<file path="config.mk">
export PLATFORM = ihp-sg13g2
export DESIGN_NAME = sock_line_responder
export DESIGN_NICKNAME = d
export VERILOG_FILES = /design/src/rtl/sock_line_responder.sv
export SDC_FILE = /design/constraint.sdc
export NUM_CORES = 1
export LEC_CHECK = 0
export ABC_AREA = 1
export BUFFER_PORTS_ARGS = -buffer_cell sg13g2_buf_2
export CELL_PAD_IN_SITES_DETAIL_PLACEMENT = 1
export CELL_PAD_IN_SITES_GLOBAL_PLACEMENT = 1
export CORE_MARGIN = 20
export CORE_UTILIZATION = 44
export DETAILED_ROUTE_END_ITERATION = 16
export PLACE_DENSITY_LB_ADDON = 0.1
export SLEW_MARGIN = 10
export SYNTH_ARGS = -nofsm -noshare
export SYNTH_HDL_FRONTEND = slang
export SYNTH_SLANG_ARGS = --single-unit
</file>
<file path="constraint.sdc">
create_clock -name clock -period 1.5 [get_ports clock]
set_input_delay 0.225 -clock clock [delete_from_list [all_inputs] [get_ports clock]]
set_output_delay 0.225 -clock clock [all_outputs]
set_load 0.1 [all_outputs]
</file>
<file path="src/rtl/sock_line_responder.sv">
// sock_line_responder: parses newline-terminated ASCII register commands
// ("W addr data" / "R addr") from a byte stream, runs one bus transaction
// per command and answers with exactly one ASCII response line.
module sock_line_responder #(
  parameter int ADDR_W  = 16,
  parameter int DATA_W  = 32,
  parameter int TIMEOUT = 255
) (
  input  logic              clock,
  input  logic              reset,
  input  logic [7:0]        rx_data,
  input  logic              rx_valid,
  output logic              rx_ready,
  output logic [7:0]        tx_data,
  output logic              tx_valid,
  input  logic              tx_ready,
  output logic              bus_req,
  output logic              bus_we,
  output logic [ADDR_W-1:0] bus_addr,
  output logic [DATA_W-1:0] bus_wdata,
  input  logic              bus_ack,
  input  logic [DATA_W-1:0] bus_rdata,
  output logic              busy
);

  localparam int NA   = ADDR_W / 4;
  localparam int ND   = DATA_W / 4;
  localparam int MAXD = (NA > ND) ? NA : ND;
  localparam int CW   = $clog2(MAXD + 1);
  localparam int TW   = $clog2(TIMEOUT + 1);
  localparam int IW   = $clog2(ND + 2);

  typedef enum logic [2:0] {
    IDLE, SEP1, ADDR, SEP2, DATA, DISCARD, REQ, RESP
  } state_t;

  typedef enum logic [1:0] {
    RSP_OK, RSP_ERR, RSP_TMO, RSP_RD
  } resp_t;

  state_t            state_q, state_d;
  resp_t             kind_q, kind_d;
  logic              we_q, we_d;
  logic [ADDR_W-1:0] addr_q, addr_d;
  logic [DATA_W-1:0] wdata_q, wdata_d;
  logic [DATA_W-1:0] rdata_q, rdata_d;
  logic [CW-1:0]     cnt_q, cnt_d;
  logic [TW-1:0]     tmo_q, tmo_d;
  logic [IW-1:0]     idx_q, idx_d;
  logic              rdyEn_q;

  logic       rxFire, isHex, isCR, isLF, isSP, lastByte;
  logic [3:0] nib;
  logic [4:0] hv;

  // Returns {valid, nibble} for an ASCII hex digit of either case.
  function automatic logic [4:0] hexVal(input logic [7:0] c);
    if (c >= "0" && c <= "9") return {1'b1, c[3:0]};
    else if ((c >= "A" && c <= "F") || (c >= "a" && c <= "f")) return {1'b1, c[3:0] + 4'd9};
    else return 5'd0;
  endfunction

  // Uppercase ASCII for one nibble.
  function automatic logic [7:0] hexChar(input logic [3:0] n);
    return (n < 4'd10) ? (8'h30 + {4'h0, n}) : (8'h37 + {4'h0, n});
  endfunction

  assign rx_ready = rdyEn_q && (state_q inside {IDLE, SEP1, ADDR, SEP2, DATA, DISCARD});
  assign rxFire   = rx_valid && rx_ready;
  assign hv       = hexVal(rx_data);
  assign isHex    = hv[4];
  assign nib      = hv[3:0];
  assign isCR     = (rx_data == 8'h0D);
  assign isLF     = (rx_data == 8'h0A);
  assign isSP     = (rx_data == 8'h20);

  assign tx_valid  = (state_q == RESP);
  assign bus_req   = (state_q == REQ);
  assign bus_we    = we_q;
  assign bus_addr  = addr_q;
  assign bus_wdata = wdata_q;
  assign busy      = (state_q != IDLE);

  // Response byte selection; the read-data shift register always exposes the next nibble at its top.
  always_comb begin
    tx_data  = 8'h00;
    lastByte = 1'b0;
    if (state_q == RESP) begin
      unique case (kind_q)
        RSP_OK: begin
          lastByte = (idx_q == IW'(2));
          tx_data  = (idx_q == IW'(0)) ? "O" : (idx_q == IW'(1)) ? "K" : 8'h0A;
        end
        RSP_ERR: begin
          lastByte = (idx_q == IW'(3));
          tx_data  = (idx_q == IW'(0)) ? "E" : (idx_q == IW'(3)) ? 8'h0A : "R";
        end
        RSP_TMO: begin
          lastByte = (idx_q == IW'(3));
          tx_data  = (idx_q == IW'(0)) ? "T" : (idx_q == IW'(1)) ? "M" :
                     (idx_q == IW'(2)) ? "O" : 8'h0A;
        end
        default: begin
          lastByte = (idx_q == IW'(ND));
          tx_data  = lastByte ? 8'h0A : hexChar(rdata_q[DATA_W-1 -: 4]);
        end
      endcase
    end
  end

  // Parser, bus sequencing and response stepping; an LF that ends a malformed line jumps straight to ERR.
  always_comb begin
    state_d = state_q;
    kind_d  = kind_q;
    we_d    = we_q;
    addr_d  = addr_q;
    wdata_d = wdata_q;
    rdata_d = rdata_q;
    cnt_d   = cnt_q;
    tmo_d   = tmo_q;
    idx_d   = idx_q;
    unique case (state_q)
      IDLE: if (rxFire && !isCR && !isLF) begin
        if (rx_data == "W" || rx_data == "R") begin
          we_d    = (rx_data == "W");
          state_d = SEP1;
        end else begin
          state_d = DISCARD;
        end
      end
      SEP1: if (rxFire && !isCR) begin
        if (isSP) begin
          state_d = ADDR;
          cnt_d   = '0;
          addr_d  = '0;
        end else if (isLF) begin
          state_d = RESP; kind_d = RSP_ERR; idx_d = '0;
        end else begin
          state_d = DISCARD;
        end
      end
      ADDR: if (rxFire && !isCR) begin
        if (isHex && cnt_q != CW'(NA)) begin
          addr_d = (addr_q << 4) | ADDR_W'(nib);
          cnt_d  = cnt_q + CW'(1);
        end else if (isSP && we_q && cnt_q != '0) begin
          state_d = SEP2;
        end else if (isLF && !we_q && cnt_q != '0) begin
          state_d = REQ; tmo_d = '0;
        end else if (isLF) begin
          state_d = RESP; kind_d = RSP_ERR; idx_d = '0;
        end else begin
          state_d = DISCARD;
        end
      end
      SEP2: if (rxFire && !isCR) begin
        if (isHex) begin
          state_d = DATA;
          wdata_d = DATA_W'(nib);
          cnt_d   = CW'(1);
        end else if (isLF) begin
          state_d = RESP; kind_d = RSP_ERR; idx_d = '0;
        end else begin
          state_d = DISCARD;
        end
      end
      DATA: if (rxFire && !isCR) begin
        if (isHex && cnt_q != CW'(ND)) begin
          wdata_d = (wdata_q << 4) | DATA_W'(nib);
          cnt_d   = cnt_q + CW'(1);
        end else if (isLF) begin
          state_d = REQ; tmo_d = '0;
        end else begin
          state_d = DISCARD;
        end
      end
      DISCARD: if (rxFire && isLF) begin
        state_d = RESP; kind_d = RSP_ERR; idx_d = '0;
      end
      REQ: begin
        if (bus_ack) begin
          rdata_d = bus_rdata;
          kind_d  = we_q ? RSP_OK : RSP_RD;
          idx_d   = '0;
          state_d = RESP;
        end else if (tmo_q == TW'(TIMEOUT - 1)) begin
          kind_d  = RSP_TMO;
          idx_d   = '0;
          state_d = RESP;
        end else begin
          tmo_d = tmo_q + TW'(1);
        end
      end
      default: if (tx_ready) begin
        if (lastByte) begin
          state_d = IDLE;
        end else begin
          idx_d = idx_q + IW'(1);
          if (kind_q == RSP_RD) rdata_d = rdata_q << 4;
        end
      end
    endcase
  end

  // State register with synchronous reset; rx_ready is held off for one cycle after reset.
  always_ff @(posedge clock) begin
    if (reset) begin
      state_q <= IDLE;
      kind_q  <= RSP_OK;
      we_q    <= 1'b0;
      addr_q  <= '0;
      wdata_q <= '0;
      rdata_q <= '0;
      cnt_q   <= '0;
      tmo_q   <= '0;
      idx_q   <= '0;
      rdyEn_q <= 1'b0;
    end else begin
      state_q <= state_d;
      kind_q  <= kind_d;
      we_q    <= we_d;
      addr_q  <= addr_d;
      wdata_q <= wdata_d;
      rdata_q <= rdata_d;
      cnt_q   <= cnt_d;
      tmo_q   <= tmo_d;
      idx_q   <= idx_d;
      rdyEn_q <= 1'b1;
    end
  end

endmodule

</file>
<file path="ihp-sg13g2_excerpts/config.mk">
# Excerpt of ihp-sg13g2/config.mk
# The design's config.mk overrides what is set with ?=.
export DONT_USE_CELLS += \
sg13g2_lgcp_1 \
sg13g2_sighold \
sg13g2_slgcp_1 \
sg13g2_dfrbp_2
export CORE_MARGIN ?= 17.5
export PLACE_DENSITY ?= 0.65
export MIN_ROUTING_LAYER    ?= Metal2
export MAX_ROUTING_LAYER    ?= Metal5
</file>
<file path="ihp-sg13g2_excerpts/tech.lef">
# Excerpt of ihp-sg13g2/lef/sg13g2_tech.lef
LAYER Metal1
  TYPE ROUTING ;
  DIRECTION HORIZONTAL ;
  PITCH 0.42 ;
  WIDTH 0.16 ;
END Metal1
LAYER Metal2
  TYPE ROUTING ;
  DIRECTION VERTICAL ;
  PITCH 0.48 ;
  WIDTH 0.20 ;
END Metal2
LAYER Metal3
  TYPE ROUTING ;
  DIRECTION HORIZONTAL ;
  PITCH 0.42 ;
  WIDTH 0.20 ;
END Metal3
LAYER Metal4
  TYPE ROUTING ;
  DIRECTION VERTICAL ;
  PITCH 0.48 ;
  WIDTH 0.20 ;
END Metal4
LAYER Metal5
  TYPE ROUTING ;
  DIRECTION HORIZONTAL ;
  PITCH 0.42 ;
  WIDTH 0.20 ;
END Metal5
# Excerpt of ihp-sg13g2/lef/sg13g2_stdcell.lef
SITE CoreSite
  CLASS CORE ;
  SIZE 0.48 BY 3.78 ;
END CoreSite
</file>
<file path="ihp-sg13g2_excerpts/setRC.tcl">
# Excerpt of ihp-sg13g2/setRC.tcl
# kohm/um and pF/um, for estimates until the routed wires are extracted.
set_layer_rc -layer Metal2 -resistance 2.53519E-03 -capacitance 1.69121E-04
set_layer_rc -layer Metal3 -resistance 1.54329E-03 -capacitance 1.82832E-04
set_layer_rc -layer Metal4 -resistance 6.31424E-04 -capacitance 1.66454E-04
set_layer_rc -layer Metal5 -resistance 6.84051E-04 -capacitance 8.57431E-05
set_wire_rc -signal -resistance 2.07259E-03 -capacitance 1.73072E-04
set_wire_rc -clock -resistance 2.48603E-03 -capacitance 1.44812E-04
</file>
<file path="ihp-sg13g2_excerpts/cells.lib">
/* Parts of the Liberty data used for synthesis and timing (excerpt, values as in the source). It
   holds, for a selection of cell families, the type with the most instances after synthesis of run
   1. It also covers part of the worst setup path after synthesis of run 1. Delay tables are given
   for some arcs of that path, cut to the rows and columns near its slews and loads. Everything else
   is left out. */
/* ihp-sg13g2/lib/sg13g2_stdcell_typ_1p20V_25C.lib */
library (sg13g2_stdcell_typ_1p20V_25C) {
  delay_model : table_lookup;
  capacitive_load_unit (1,pf);
  leakage_power_unit : "1pW";
  time_unit : "1ns";
  voltage_unit : "1V";
  input_threshold_pct_fall : 50;
  input_threshold_pct_rise : 50;
  nom_temperature : 25;
  nom_voltage : 1.2;
  output_threshold_pct_fall : 50;
  output_threshold_pct_rise : 50;
  slew_lower_threshold_pct_fall : 20;
  slew_lower_threshold_pct_rise : 20;
  slew_upper_threshold_pct_fall : 80;
  slew_upper_threshold_pct_rise : 80;
  operating_conditions (sg13g2_stdcell_typ_1p20V_25C) {
    process : 1;
    temperature : 25;
    voltage : 1.2;
  }
  lu_table_template (TIMING_DELAY_7x7ds1) {
    variable_1 : input_net_transition;
    variable_2 : total_output_net_capacitance;
  }
  cell (sg13g2_a21oi_1) {
    area : 9.072;
    cell_leakage_power : 114.477;
    pin (Y) {
      direction : "output";
      function : "!((A1*A2)+B1)";
    }
    pin (A1) {
      direction : "input";
      capacitance : 0.00301392;
      rise_capacitance : 0.00298592;
      fall_capacitance : 0.00304192;
    }
    pin (A2) {
      direction : "input";
      capacitance : 0.00304949;
      rise_capacitance : 0.00309582;
      fall_capacitance : 0.00300316;
    }
    pin (B1) {
      direction : "input";
      capacitance : 0.00287829;
      rise_capacitance : 0.0029488;
      fall_capacitance : 0.00280779;
    }
  }
  cell (sg13g2_dfrbpq_1) {
    area : 48.9888;
    cell_leakage_power : 510.516;
    pin (Q) {
      direction : "output";
      function : "IQ";
      timing () {
        related_pin : "CLK";
        timing_sense : non_unate;
        timing_type : rising_edge;
        cell_rise (TIMING_DELAY_7x7ds1) {
          index_1 ("0.0186, 0.0966, 0.174");
          index_2 ("0.001, 0.0234");
          values ( \
            "0.156312, 0.221556", \
            "0.193883, 0.259702", \
            "0.219552, 0.28525" \
          );
        }
      }
    }
    pin (CLK) {
      direction : "input";
      capacitance : 0.00276968;
      rise_capacitance : 0.00296935;
      fall_capacitance : 0.00253673;
    }
    pin (D) {
      direction : "input";
      capacitance : 0.00141962;
      rise_capacitance : 0.00140953;
      fall_capacitance : 0.00142972;
    }
    pin (RESET_B) {
      direction : "input";
      capacitance : 0.00508666;
      rise_capacitance : 0.00509659;
      fall_capacitance : 0.00507838;
    }
    ff (IQ,IQN) {
      clear : "RESET_B'";
      clocked_on : "CLK";
      next_state : "D";
    }
  }
  cell (sg13g2_inv_1) {
    area : 5.4432;
    pin (Y) {
      direction : "output";
      function : "!(A)";
      timing () {
        related_pin : "A";
        timing_sense : negative_unate;
        timing_type : combinational;
        cell_fall (TIMING_DELAY_7x7ds1) {
          index_1 ("0.0186, 0.0966, 0.174");
          index_2 ("0.001, 0.0234");
          values ( \
            "0.0198838, 0.0721482", \
            "0.0396842, 0.11785", \
            "0.0504068, 0.151895" \
          );
        }
      }
    }
    pin (A) {
      direction : "input";
      capacitance : 0.00286745;
      rise_capacitance : 0.0029192;
      fall_capacitance : 0.00281571;
    }
  }
  cell (sg13g2_nand2_1) {
    area : 7.2576;
    cell_leakage_power : 81.2456;
    pin (Y) {
      direction : "output";
      function : "!(A*B)";
    }
    pin (A) {
      direction : "input";
      capacitance : 0.00288593;
      rise_capacitance : 0.00292764;
      fall_capacitance : 0.00284422;
    }
    pin (B) {
      direction : "input";
      capacitance : 0.00297812;
      rise_capacitance : 0.00309603;
      fall_capacitance : 0.0028602;
    }
  }
  cell (sg13g2_nand2_2) {
    area : 10.8864;
    pin (Y) {
      direction : "output";
      function : "!(A*B)";
      timing () {
        related_pin : "B";
        timing_sense : negative_unate;
        timing_type : combinational;
        cell_fall (TIMING_DELAY_7x7ds1) {
          index_1 ("0.0186, 0.0966, 0.174");
          index_2 ("0.001, 0.0468");
          values ( \
            "0.0335398, 0.133185", \
            "0.0573555, 0.170153", \
            "0.0707263, 0.201703" \
          );
        }
      }
    }
    pin (A) {
      direction : "input";
      capacitance : 0.00559162;
      rise_capacitance : 0.00568422;
      fall_capacitance : 0.00549903;
    }
    pin (B) {
      direction : "input";
      capacitance : 0.00571313;
      rise_capacitance : 0.00595231;
      fall_capacitance : 0.00547395;
    }
  }
  cell (sg13g2_nor2_1) {
    area : 7.2576;
    cell_leakage_power : 82.9235;
    pin (Y) {
      direction : "output";
      function : "!(A+B)";
      timing () {
        related_pin : "B";
        timing_sense : negative_unate;
        timing_type : combinational;
        cell_rise (TIMING_DELAY_7x7ds1) {
          index_1 ("0.0186, 0.0966, 0.174");
          index_2 ("0.001, 0.0234, 0.039, 0.0648, 0.108");
          values ( \
            "0.0354437, 0.167884, 0.257977, 0.406183, 0.654438", \
            "0.0583183, 0.203188, 0.293381, 0.442158, 0.690831", \
            "0.0706742, 0.236449, 0.327929, 0.476635, 0.725244" \
          );
        }
      }
    }
    pin (A) {
      direction : "input";
      capacitance : 0.00304068;
      rise_capacitance : 0.00301218;
      fall_capacitance : 0.00306918;
    }
    pin (B) {
      direction : "input";
      capacitance : 0.00291906;
      rise_capacitance : 0.00299277;
      fall_capacitance : 0.00284534;
    }
  }
}
</file>
# ---- Cells and area after synthesis of run 1, for the excerpt's cell types
# cell_type count area_um2
set synth_cell_usage {}
lappend synth_cell_usage {nor2_1 133 965.3}
lappend synth_cell_usage {a21oi_1 118 1070.5}
lappend synth_cell_usage {dfrbpq_1 103 5045.8}
lappend synth_cell_usage {nand2_1 92 667.7}
lappend synth_cell_usage {inv_1 48 261.3}
lappend synth_cell_usage {nand2_2 22 239.5}
lappend synth_cell_usage {{other types (27)} 296 2933.7}
lappend synth_cell_usage {total 812 11183.8}

# ---- Cell delays on the worst setup path before layout of run 1
# No wires, ideal clock.
dict set report synth_path_start {
  path_kind {reg2out}
  launch_clk_at_ns 0.0000
}
# cell_type pins edge_in_out input_slew_ns fanout load_cap_pF cell_delay_ns t_out_ns
set synth_path_arcs {}
lappend synth_path_arcs {dfrbpq_1 CLK->Q rise->rise 0.0000 1 0.0039 0.1557 0.1557}
lappend synth_path_arcs {buf_4 A->X rise->rise 0.0281 7 0.0244 0.0951 0.2507}
lappend synth_path_arcs {nand2_2 B->Y rise->fall 0.0416 3 0.0113 0.0638 0.3146}
lappend synth_path_arcs {inv_2 A->Y fall->rise 0.0558 4 0.0120 0.0444 0.3590}
lappend synth_path_arcs {nand2_1 B->Y rise->fall 0.0382 2 0.0057 0.0613 0.4203}
lappend synth_path_arcs {nor2_1 B->Y fall->rise 0.0463 2 0.0059 0.0732 0.4935}
lappend synth_path_arcs {inv_1 A->Y rise->fall 0.0712 1 0.0028 0.0390 0.5325}
lappend synth_path_arcs {nor2_1 B->Y fall->rise 0.0256 2 0.1027 0.6272 1.1597}
lappend synth_path_arcs {a21o_1 B1->X rise->rise 0.8439 1 0.1000 0.4979 1.6576}
dict set report synth_path_end {
  t_arrival_ns 1.6576
  required_time_ns 1.2750
  slack_ns -0.3826
}

==> out/results.txt, run 1 <==
Total Neg Setup Slack: -48.5 ps
CP required: 1270 ps
Period utilization: 103%
CTS tree: built
Netlist cell types: 33
Worst Slack Setup Final: -48.5 ps
ANT cells: 0
RSZ-0062 raised after global routing: yes
Synth Cell Area: 11200 sq um
GRT Metal3 Usage: 12.8%
Worst path max stage delay: 220 ps
Clock latency at the later pin of the worst-skew pair: 300 ps
Tapcells: 0
Hpwl dp: 20800 um
RD Place Congestion: 0.529
Peak supply drop: 13.1 mV
Area after DPL: 13200 sq um
Sequential share of power: 43.7%
Clk_skew: 4.41 ps
Reg clk slew, reported paths: 30 ps
Worst-Margin Slew: 229 ps
Synth Warn #: 1
Critical path type: flop to output pin
Total CTS buffers: 17
PortBufs: 104
Clk root buf: buf_8
Synthesized instance count: 812
H-tree Lvls: 4
Switch Pwr: 3330 uW
Hold crit path type: input pin to flop
DR WL/cell: 24.5 um
Max_cap viols: 0
Critical path endpoint category: output pin
Most Frequent Cell on Critical Path: buf_2
Initial DRC count: 333
Global Route Metal4 Usage: 0%
Die X: 199 um
Startpoint Class: flop
Multi-input gate area: 5310 sq um
Area Growth Syn to Fin: 29.0%
Final Hold Fails: 0
Residual DRC: 0
Initial Util: 45.4%
Seq/Total Area, Yosys: 45.1%
Slew headroom: 90.8%
Post-DR vias/cell: 5.53
Post-Layout Inst Area: 14400 sq um
FMAX: 646 MHz
#FFs+latches synth: 103
Max-slew violation count: 0
CTS Sinks: 103
Switch share: 32.5%
Status: complete, but fails checks
Largest net degree at the start of global routing: 17
Combinational share of power: 32.3%
ANT nets after route: 0
Cell-internal power: 6910 uW
Failing checks: max-fanout violations, negative setup slack
CP cell instances: buf_2 > buf_2 > nor4_2 > a221oi_1 > a21oi_2 > buf_8
Boundary pin count: 106
Share of layout cells above drive strength 1: 21.9%
Clk pwr share: 24.0%
Clock Path Buffers: 2
FF+latch area: 5060 sq um
Tmin final: 1550 ps
Global-route wire length before repair: 41000 um
Vias in the first global route: 6425
Die Area: 39800 sq um
Final setup viols: 1
Slowest CP cell: nor4_2
Vias post-DR: 6134
Die height: 199 um
Fill cells: 1798
CP max FO: 4
Syn Area/Cell: 13.8 sq um
Row count: 41
Pwr Density: 710 nW/um^2
Metal2 GRT Util: 23.9%
Max-fanout violation count: 1
Leak: 0.593 uW
GR Util All Layers: 8.87%
TritonRoute pass-1 iters: 4
Antenna violations before repair: 0
End-of-flow core utilization: 58.6%
Crit path DAT: 1320 ps
Gr busiest metal: Metal2
Nets: 1148
Core area: 24600 sq um
GRT overflow: 0
WL final: 27200 um
flip-flops by register name (all words and copies together), names as in the netlist:
register	cells
rdata_q	32
rdyEn_q	1
bus_addr	16
bus_wdata	32
idx_q	4
cnt_q	4
state_q	3
bus_we	1
kind_q	2
tmo_q	8
critical path, delay by kind of cell, from the launching register on:
family / cells / cell delay [ps]
AO/OA/AOI/OAI: 2 / 290
flip-flops: 1 / 200
buffers and inverters: 3 / 310
AND/OR/NAND/NOR: 1 / 220
power groups by stage:
stage	clock network [uW]	logic, uW	registers [uW]
5_1_grt	2600	3600	4520
6_report	2450	3310	4480
3_5_place_dp	0	3030	4500
4_1_cts	2500	3090	4470
2_1_floorplan	0	1740	5110
3_3_place_gp	0	2930	4490
Yosys cell counts:
master    count  share of area, %
nor2_1      133               8.6
a21oi_1     118               9.6
dfrbpq_1    103                45
nand2_1      92               6.0
nor3_1       58               4.7
nor2b_1      53               4.3
o21ai_1      49               4.0
inv_1        48               2.3
nand3_1      35               2.8
buf_1        24               1.6
nand2_2      22               2.1
inv_2        11              0.71
buf_2         8              0.65
buf_8         8               1.7
nand2b_1      7              0.57
buf_4         6              0.78
nor2_2        6              0.58
a22oi_1       5              0.49
nor3_2        4              0.58
nor2b_2       3              0.34
nor4_1        3              0.29
a21oi_2       2              0.26
a221oi_1      2              0.26
nand2b_2      2              0.26
nand3b_1      2              0.23
a21o_1        1              0.11
buf_16        1              0.41
inv_4         1             0.097
inv_8         1              0.16
tiehi         1             0.065
tielo         1             0.065
xnor2_1       1              0.13
xor2_1        1              0.13
final cells by class:
| cell class | count | share of cell area, % |
|---|---|---|
| Multi-Input combinational cell | 599 | 36.8 |
| Timing Repair Buffer | 217 | 14.7 |
| Clock inverter | 9 | 0.340 |
| Inverter | 61 | 2.65 |
| Tie cell | 104 | 5.23 |
| Sequential cell | 103 | 35.1 |
| Clock buffer | 17 | 5.19 |
what timing repair did:
item / CTS / global route
endpoints found under the hold margin: 0 / 0
setup buffers: 1 / 26
resized for setup: 23 / 37
hold buffers: 0 / 0
pin swaps: 3 / 16
setup endpoints to repair: 9 / 73
layer usage:
metal   vias up  wire length [um]
Metal3      121             10700
Metal1     3231                 -
Metal2     2782             15700
Metal4        0               783
Metal5        -                 0
cells in the final DEF, fill, tap and decap left out, types with 4 or more instances in the layout:
cell      Yosys  layout
inv_2        11      12
nor3_2        4       6
a21oi_2       2       7
buf_16        1      16
buf_2         8     112
dfrbpq_2      0       8
nor2_2        6      19
nand2b_1      7       7
a21oi_1     118     113
nor3_1       58      56
nor2_1      133     120
buf_1        24      82
inv_1        48      54
nand2_1      92      85
nand2_2      22      29
nor2b_1      53      53
buf_4         6       4
tiehi         1     103
dfrbpq_1    103      95
a22oi_1       5       5
nand3_1      35      35
o21ai_1      49      49
buf_8         8      20
metrics by stage:
step           total power (uW)  std cells  setup slack (ps)  hold slack (ps)
2_1_floorplan              6850        914             -63.3              288
3_3_place_gp               7420       1057              43.0              297
3_5_place_dp               7530       1057             -33.9              304
4_1_cts                   10100       1084              2.71              103
5_1_grt                   10700       1110              -129              106
6_report                  10200       1110             -48.5              120
path summary, 6_finish.rpt:
check                            startpoint                         to  slack (ps)  cells past startpoint
setup / recovery     kind_q[0]$_SDFFE_PP0P_                 tx_data[0]         -50                      6
hold / removal                 bus_rdata[0]    rdata_q[0]$_SDFFE_PP0P_         120                      3
setup reg to reg    state_q[1]$_SDFFE_PP0P_    state_q[1]$_SDFFE_PP0P_          10                     12
hold reg to reg   bus_addr[13]$_SDFFE_PP0P_  bus_addr[13]$_SDFFE_PP0P_         310                      2
kinds of logic after synthesis:
logic type | share of synthesized area [%]
and+or+nand+nor | 31.4
AOI/OAI and AO/OA | 14.7
buffers and inverters | 8.39
DFF | 45.1
xor gates and xnor gates | 0.260
other | 0.130
No activity file was read; power rests on OpenSTA's default activity.
==> run 2, diff against run 1 <==
- REMOVE_ABC_BUFFERS: default -> 1
- TNS_END_PERCENT: default -> 20
==> run 2 against run 1 <==
Against the previous run: the run ends with max-fanout violations unresolved; routed wire length shrank 5.6%; critical path depth grew 1; largest power group unchanged; cell count decreased by 1.6%; first-iteration DRC count is 5.1% lower; fmax increased by 6.7%; clock power about the same.
==> out/results.txt, run 2 (synthesis gave the netlist of run 1 again) <==
WL final: 25700 um (-5.6%)
Clock latency at the later pin of the worst-skew pair: 300 ps (about the same)
End-of-flow core utilization: 57.4% (-1.2 points)
Die X: 199 um (unchanged)
Peak supply drop: 13.5 mV (+3.1%)
Post-Layout Inst Area: 14100 sq um (-2.1%)
Total CTS buffers: 17 (unchanged)
TritonRoute pass-1 iters: 4 (unchanged)
DR WL/cell: 23.5 um (-4.1%)
CP required: 1270 ps (about the same)
Initial DRC count: 316 (-5.1%)
Most frequent cells in the layout: 128 x nor2_1, 119 x buf_2, 114 x a21oi_1
Max_cap viols: 0 (unchanged)
Antenna violations before repair: 0 (unchanged)
Max-slew violation count: 0 (unchanged)
Die height: 199 um (unchanged)
Tmin final: 1450 ps (-97.5 ps)
Global-route wire length before repair: 40600 um (-1.0%)
Slowest CP cell: dfrbpq_2
Hpwl dp: 20400 um (-2.0%)
Status: complete, but fails checks
Leak: 0.612 uW (+3.2%)
Final Hold Fails: 0 (unchanged)
Period utilization: 96.7% (-6.5 points)
Metal3 WL: 10200 um (-4.7%)
Slew headroom: 88.3% (-2.5 points)
Final setup viols: 0 (-1)
CTS Sinks: 103 (unchanged)
Critical path type: flop to output pin
Failing checks: max-fanout violations
ANT nets after route: 0 (unchanged)
Critical path endpoint category: output pin
Startpoint Class: flop
Core area: 24600 sq um (unchanged)
Worst Path Buf+Inv: 3 (unchanged)
Worst path max stage delay: 210 ps (about the same)
Clock Path Buffers: 2 (unchanged)
CP cell instances: nor2_2 > inv_2 > nor2_2 > inv_2 > a221oi_1 > a21oi_1 > buf_8
Vias in the first global route: 6380 (-0.70%)
Share of layout cells above drive strength 1: 21.3% (-0.55 points)
Row count: 41 (unchanged)
RSZ-0062 raised after global routing: yes
Vias post-DR: 5946 (-3.1%)
CTS tree: built
Tapcells: 0 (unchanged)
Residual DRC: 0 (unchanged)
ANT cells: 0 (unchanged)
Reg clk slew, reported paths: 30 ps (about the same)
Pre-CTS setup slack: -49.3 ps (-15.4 ps)
Total Neg Setup Slack: 0 ps (+48.5 ps)
Area after DPL: 12900 sq um (-1.7%)
Clk root buf: buf_8
Pwr Density: 714 nW/um^2 (+0.61%)
GR Util All Layers: 8.69% (-0.18 points)
Initial Util: 45.4% (unchanged)
Crit path DAT: 1230 ps (-90 ps)
Largest delay share family, worst path: compound AO/OA/AOI/OAI gates
Clk_skew: 6.75 ps (+2.34 ps)
Boundary pin count: 106 (unchanged)
Pwr Total: 10100 uW (-1.5%)
Nets: 1130 (-1.6%)
Area Growth Syn to Fin: 26.3%
Post-CTS Hold Buffers: 0 (unchanged)
Commonest non-fill, non-tap cell in the layout: nor2_1
RD Place Congestion: 0.514 (-2.9%)
Max-fanout violation count: 1 (unchanged)
Hold crit path type: input pin to flop
Die Area: 39800 sq um (unchanged)
Worst Slack Setup Final: 49.0 ps (+97.5 ps)
Worst-Margin Slew: 293 ps (+63.5 ps)
Largest net degree at the start of global routing: 17 (unchanged)
CP max FO: 6 (+2)
Routed Metal4 length: 202 um (-74%)
FMAX: 689 MHz (+6.7%)
H-tree Lvls: 4 (unchanged)
Post-DR vias/cell: 5.45 (-1.5%)
PortBufs: 104 (unchanged)
Metal2 wire length: 15200 um (-2.9%)
GRT overflow: 0 (unchanged)
-- run 2: cell count changes in the layout (fill, tap and decap cells not counted), moves of 2 or more --
cell,before,now
nand2_2,29,25
nand2_1,85,89
inv_2,12,14
nor2_1,120,128
buf_2,112,119
buf_4,4,9
buf_1,82,64
nor2_2,19,11
buf_8,20,7
-- run 2: stage by stage --
stage,hold slack (ps),instances
global placement,296,1048
floorplan,278,867
finish,102,1092
global route,81.5,1092
CTS,77.9,1074
detailed placement,310,1048
-- run 2: final timing paths --
path / startpoint / end / slack, ps / cells after the start
setup / recovery: idx_q[1]$_SDFFE_PP0P_ / tx_data[1] / 50 / 7
hold / removal: reset / bus_wdata[20]$_SDFFE_PP0P_ / 100 / 2
setup reg to reg: state_q[1]$_SDFFE_PP0P_ / state_q[2]$_SDFFE_PP0P_ / 110 / 13
hold reg to reg: bus_addr[12]$_SDFFE_PP0P_ / bus_addr[12]$_SDFFE_PP0P_ / 310 / 2
-- run 2: repair_timing --
item	4_1_cts	5_1_grt
pin swaps	1	13
endpoints found under the setup margin	11	96
setup buffers	0	18
resized for setup	27	30
-- run 2: area by class of cell --
| class | count | area, sq um |
|---|---|---|
| Clock buffer | 17 | 749 |
| Sequential cell | 103 | 5060 |
| Tie cell | 104 | 755 |
| Clock inverter | 9 | 49.0 |
| Multi-Input combinational cell | 599 | 5270 |
| Inverter | 61 | 381 |
| Timing Repair Buffer | 199 | 1860 |
| Fill cell | 1802 | 10500 |
-- run 2: power breakdown --
part,total (uW),switching [uW],internal [uW]
clock network,2450,838,1620
registers,4480,214,4270
logic,3160,2180,979
-- run 2: metal layers --
layer	GRT usage, %	vias up	part of all wire (%)
Metal5	0	-	0.012
Metal4	0	2	0.79
Metal3	12.8	47	40
Metal2	23.2	2702	59
Metal1	-	3195	-
-- run 2: worst register-to-register path: stages (launching register included) --
cell	delay [ps]
dfrbpq_2	200
nand2_2	60
inv_2	40
nor2b_2	60
nand2_2	110
a21oi_2	120
buf_2	120
nand2_1	70
nand2_1	60
nand2_1	70
nor2_2	110
nand2_2	80
nand2_1	60
nor2b_1	110
==> run 3, diff against run 2 <==
- CORE_ASPECT_RATIO: default -> 1.75
==> run 3 against run 2 <==
Against the previous run: critical path depth unchanged; clock skew up 3.6 ps; routed wire length up 3.2%; largest cell class unchanged; via count up 1.7%; the flow still finishes with violations (max-fanout violations).
==> out/results.txt, run 3 (synthesis gave the netlist of run 1 again) <==
Post-CTS Hold Buffers: 0 (unchanged)
Area Growth Syn to Fin: 28.3%
Tapcells: 0 (unchanged)
Row count: 55 (+34%)
Gr busiest metal: Metal2
Failing checks: max-fanout violations
Pre-CTS setup slack: -56.8 ps (-7.57 ps)
GRT Metal3 Usage: 11.7% (-1.1 points)
TritonRoute pass-1 iters: 4 (unchanged)
Peak supply drop: 19.4 mV (+43%)
Die X: 161 um (-20%)
Slew headroom: 88.1% (-0.20 points)
Max-slew violation count: 0 (unchanged)
Most frequent cells in the layout: 121 x nor2_1, 114 x buf_2, 113 x a21oi_1
Residual DRC: 0 (unchanged)
Global-route wire length before repair: 40700 um (+0.11%)
Cell total after placement: 1055 (+0.67%)
Initial DRC count: 327 (+3.5%)
WL final: 26500 um (+3.2%)
Metal2 GRT Util: 24.5% (+1.3 points)
FF+latch area: 5060 sq um (unchanged)
Startpoint Class: flop
DR WL/cell: 23.9 um (+1.5%)
ANT cells: 0 (unchanged)
RSZ-0062 raised after global routing: yes
Hold crit path type: input pin to flop
Crit path DAT: 1260 ps (+30 ps)
H-tree Lvls: 4 (unchanged)
Pwr Density: 710 nW/um^2 (-0.63%)
Die height: 251 um (+26%)
Critical path endpoint category: output pin
GR Util All Layers: 8.69% (about the same)
End-of-flow core utilization: 57.5% (+0.13 points)
Initial Util: 44.8% (-0.59 points)
Multi-input gate area: 5320 sq um (+0.93%)
Global Route Metal4 Usage: 0.330% (+0.33 points)
Clock Path Buffers: 2 (unchanged)
GRT overflow: 0 (unchanged)
Final Hold Fails: 0 (unchanged)
CP max FO: 6 (unchanged)
Tmin final: 1490 ps (+36.7 ps)
Status: complete, but fails checks
Clk_skew: 10.4 ps (+3.60 ps)
Period utilization: 99.2% (+2.4 points)
Die Area: 40300 sq um (+1.3%)
Nets: 1148 (+1.6%)
Total CTS buffers: 17 (unchanged)
CP required: 1270 ps (about the same)
Post-route insts no fill: 1110 (+1.6%)
Worst Slack Setup Final: 12.2 ps (-36.7 ps)
Post-DR vias/cell: 5.45 (about the same)
CTS tree: built
Clk root buf: buf_8
Fill cells: 1808 (+0.33%)
Share of layout cells above drive strength 1: 22.2% (+0.83 points)
Leak: 0.622 uW (+1.6%)
Antenna violations before repair: 0 (unchanged)
FMAX: 672 MHz (-2.5%)
Vias post-DR: 6046 (+1.7%)
Boundary pin count: 106 (unchanged)
Reg clk slew, reported paths: 30 ps (about the same)
Worst-Margin Slew: 298 ps (+5.12 ps)
Total Neg Setup Slack: 0 ps (unchanged)
CTS Sinks: 103 (unchanged)
Critical path type: flop to output pin
Hpwl dp: 21000 um (+3.1%)
ANT nets after route: 0 (unchanged)
RD Place Congestion: 0.579 (+13%)
Max_cap viols: 0 (unchanged)
Commonest non-fill, non-tap cell in the layout: nor2_1
PortBufs: 104 (unchanged)
Largest net degree at the start of global routing: 17 (unchanged)
Final setup viols: 0 (unchanged)
Core area: 24900 sq um (+1.3%)
Max-fanout violation count: 1 (unchanged)
Clock latency at the later pin of the worst-skew pair: 300 ps (about the same)
Vias in the first global route: 6330 (-0.78%)
==> run 3: metrics by stage <==
| stage | area, sq um | hold slack [ps] | power, uW |
|---|---|---|---|
| after floorplan | 11400 | 278 | 6630 |
| after global placement | 13000 | 299 | 7410 |
| after detailed placement | 13000 | 302 | 7520 |
| after CTS | 14000 | 85.4 | 10100 |
| after global routing | 14300 | 87.2 | 10700 |
| final | 14300 | 97.5 | 10200 |
==> run 3: worst paths after layout <==
kind	start	endpoint	slack [ps]	cells past startpoint
max reg2reg	kind_q[0]$_SDFFE_PP0P_	rdata_q[2]$_SDFFE_PP0P_	40	12
min	reset	bus_wdata[21]$_SDFFE_PP0P_	100	2
max	kind_q[0]$_SDFFE_PP0P_	tx_data[3]	10	7
min reg2reg	bus_addr[15]$_SDFFE_PP0P_	bus_addr[15]$_SDFFE_PP0P_	310	2
==> run 3: what timing repair did <==
item                       4_1_cts  5_1_grt
setup endpoints to repair        9       81
resized for setup               31       45
setup buffers                    3       26
hold endpoints to repair         0        0
pin swaps                        3       13
==> run 3: where the power goes <==
group          total (uW)  switching (uW)  internal [uW]
combinational        3260            2230           1040
sequential           4460             195           4270
clock                2460             845           1610
==> run 3: layer usage <==
layer	wire (um)	vias up
Metal1	-	3227
Metal2	15800	2721
Metal3	10000	98
Metal4	594	0
Metal5	0	-
==> run 3: layout make-up <==
class | instances | share of cell area [%]
timing repair buffer | 217 | 14.2
multi-input combinational | 599 | 37.1
clock inverter | 9 | 0.341
sequential | 103 | 35.3
tie | 104 | 5.26
inverter | 61 | 2.64
clock buffer | 17 | 5.22
==> run 3: worst max-delay path: stages, from the launching register on <==
cell,delay (ps)
dfrbpq_2,210
nand2_2,80
inv_2,70
nand3_1,190
inv_1,80
a21oi_1,70
a21oi_2,120
buf_8,130
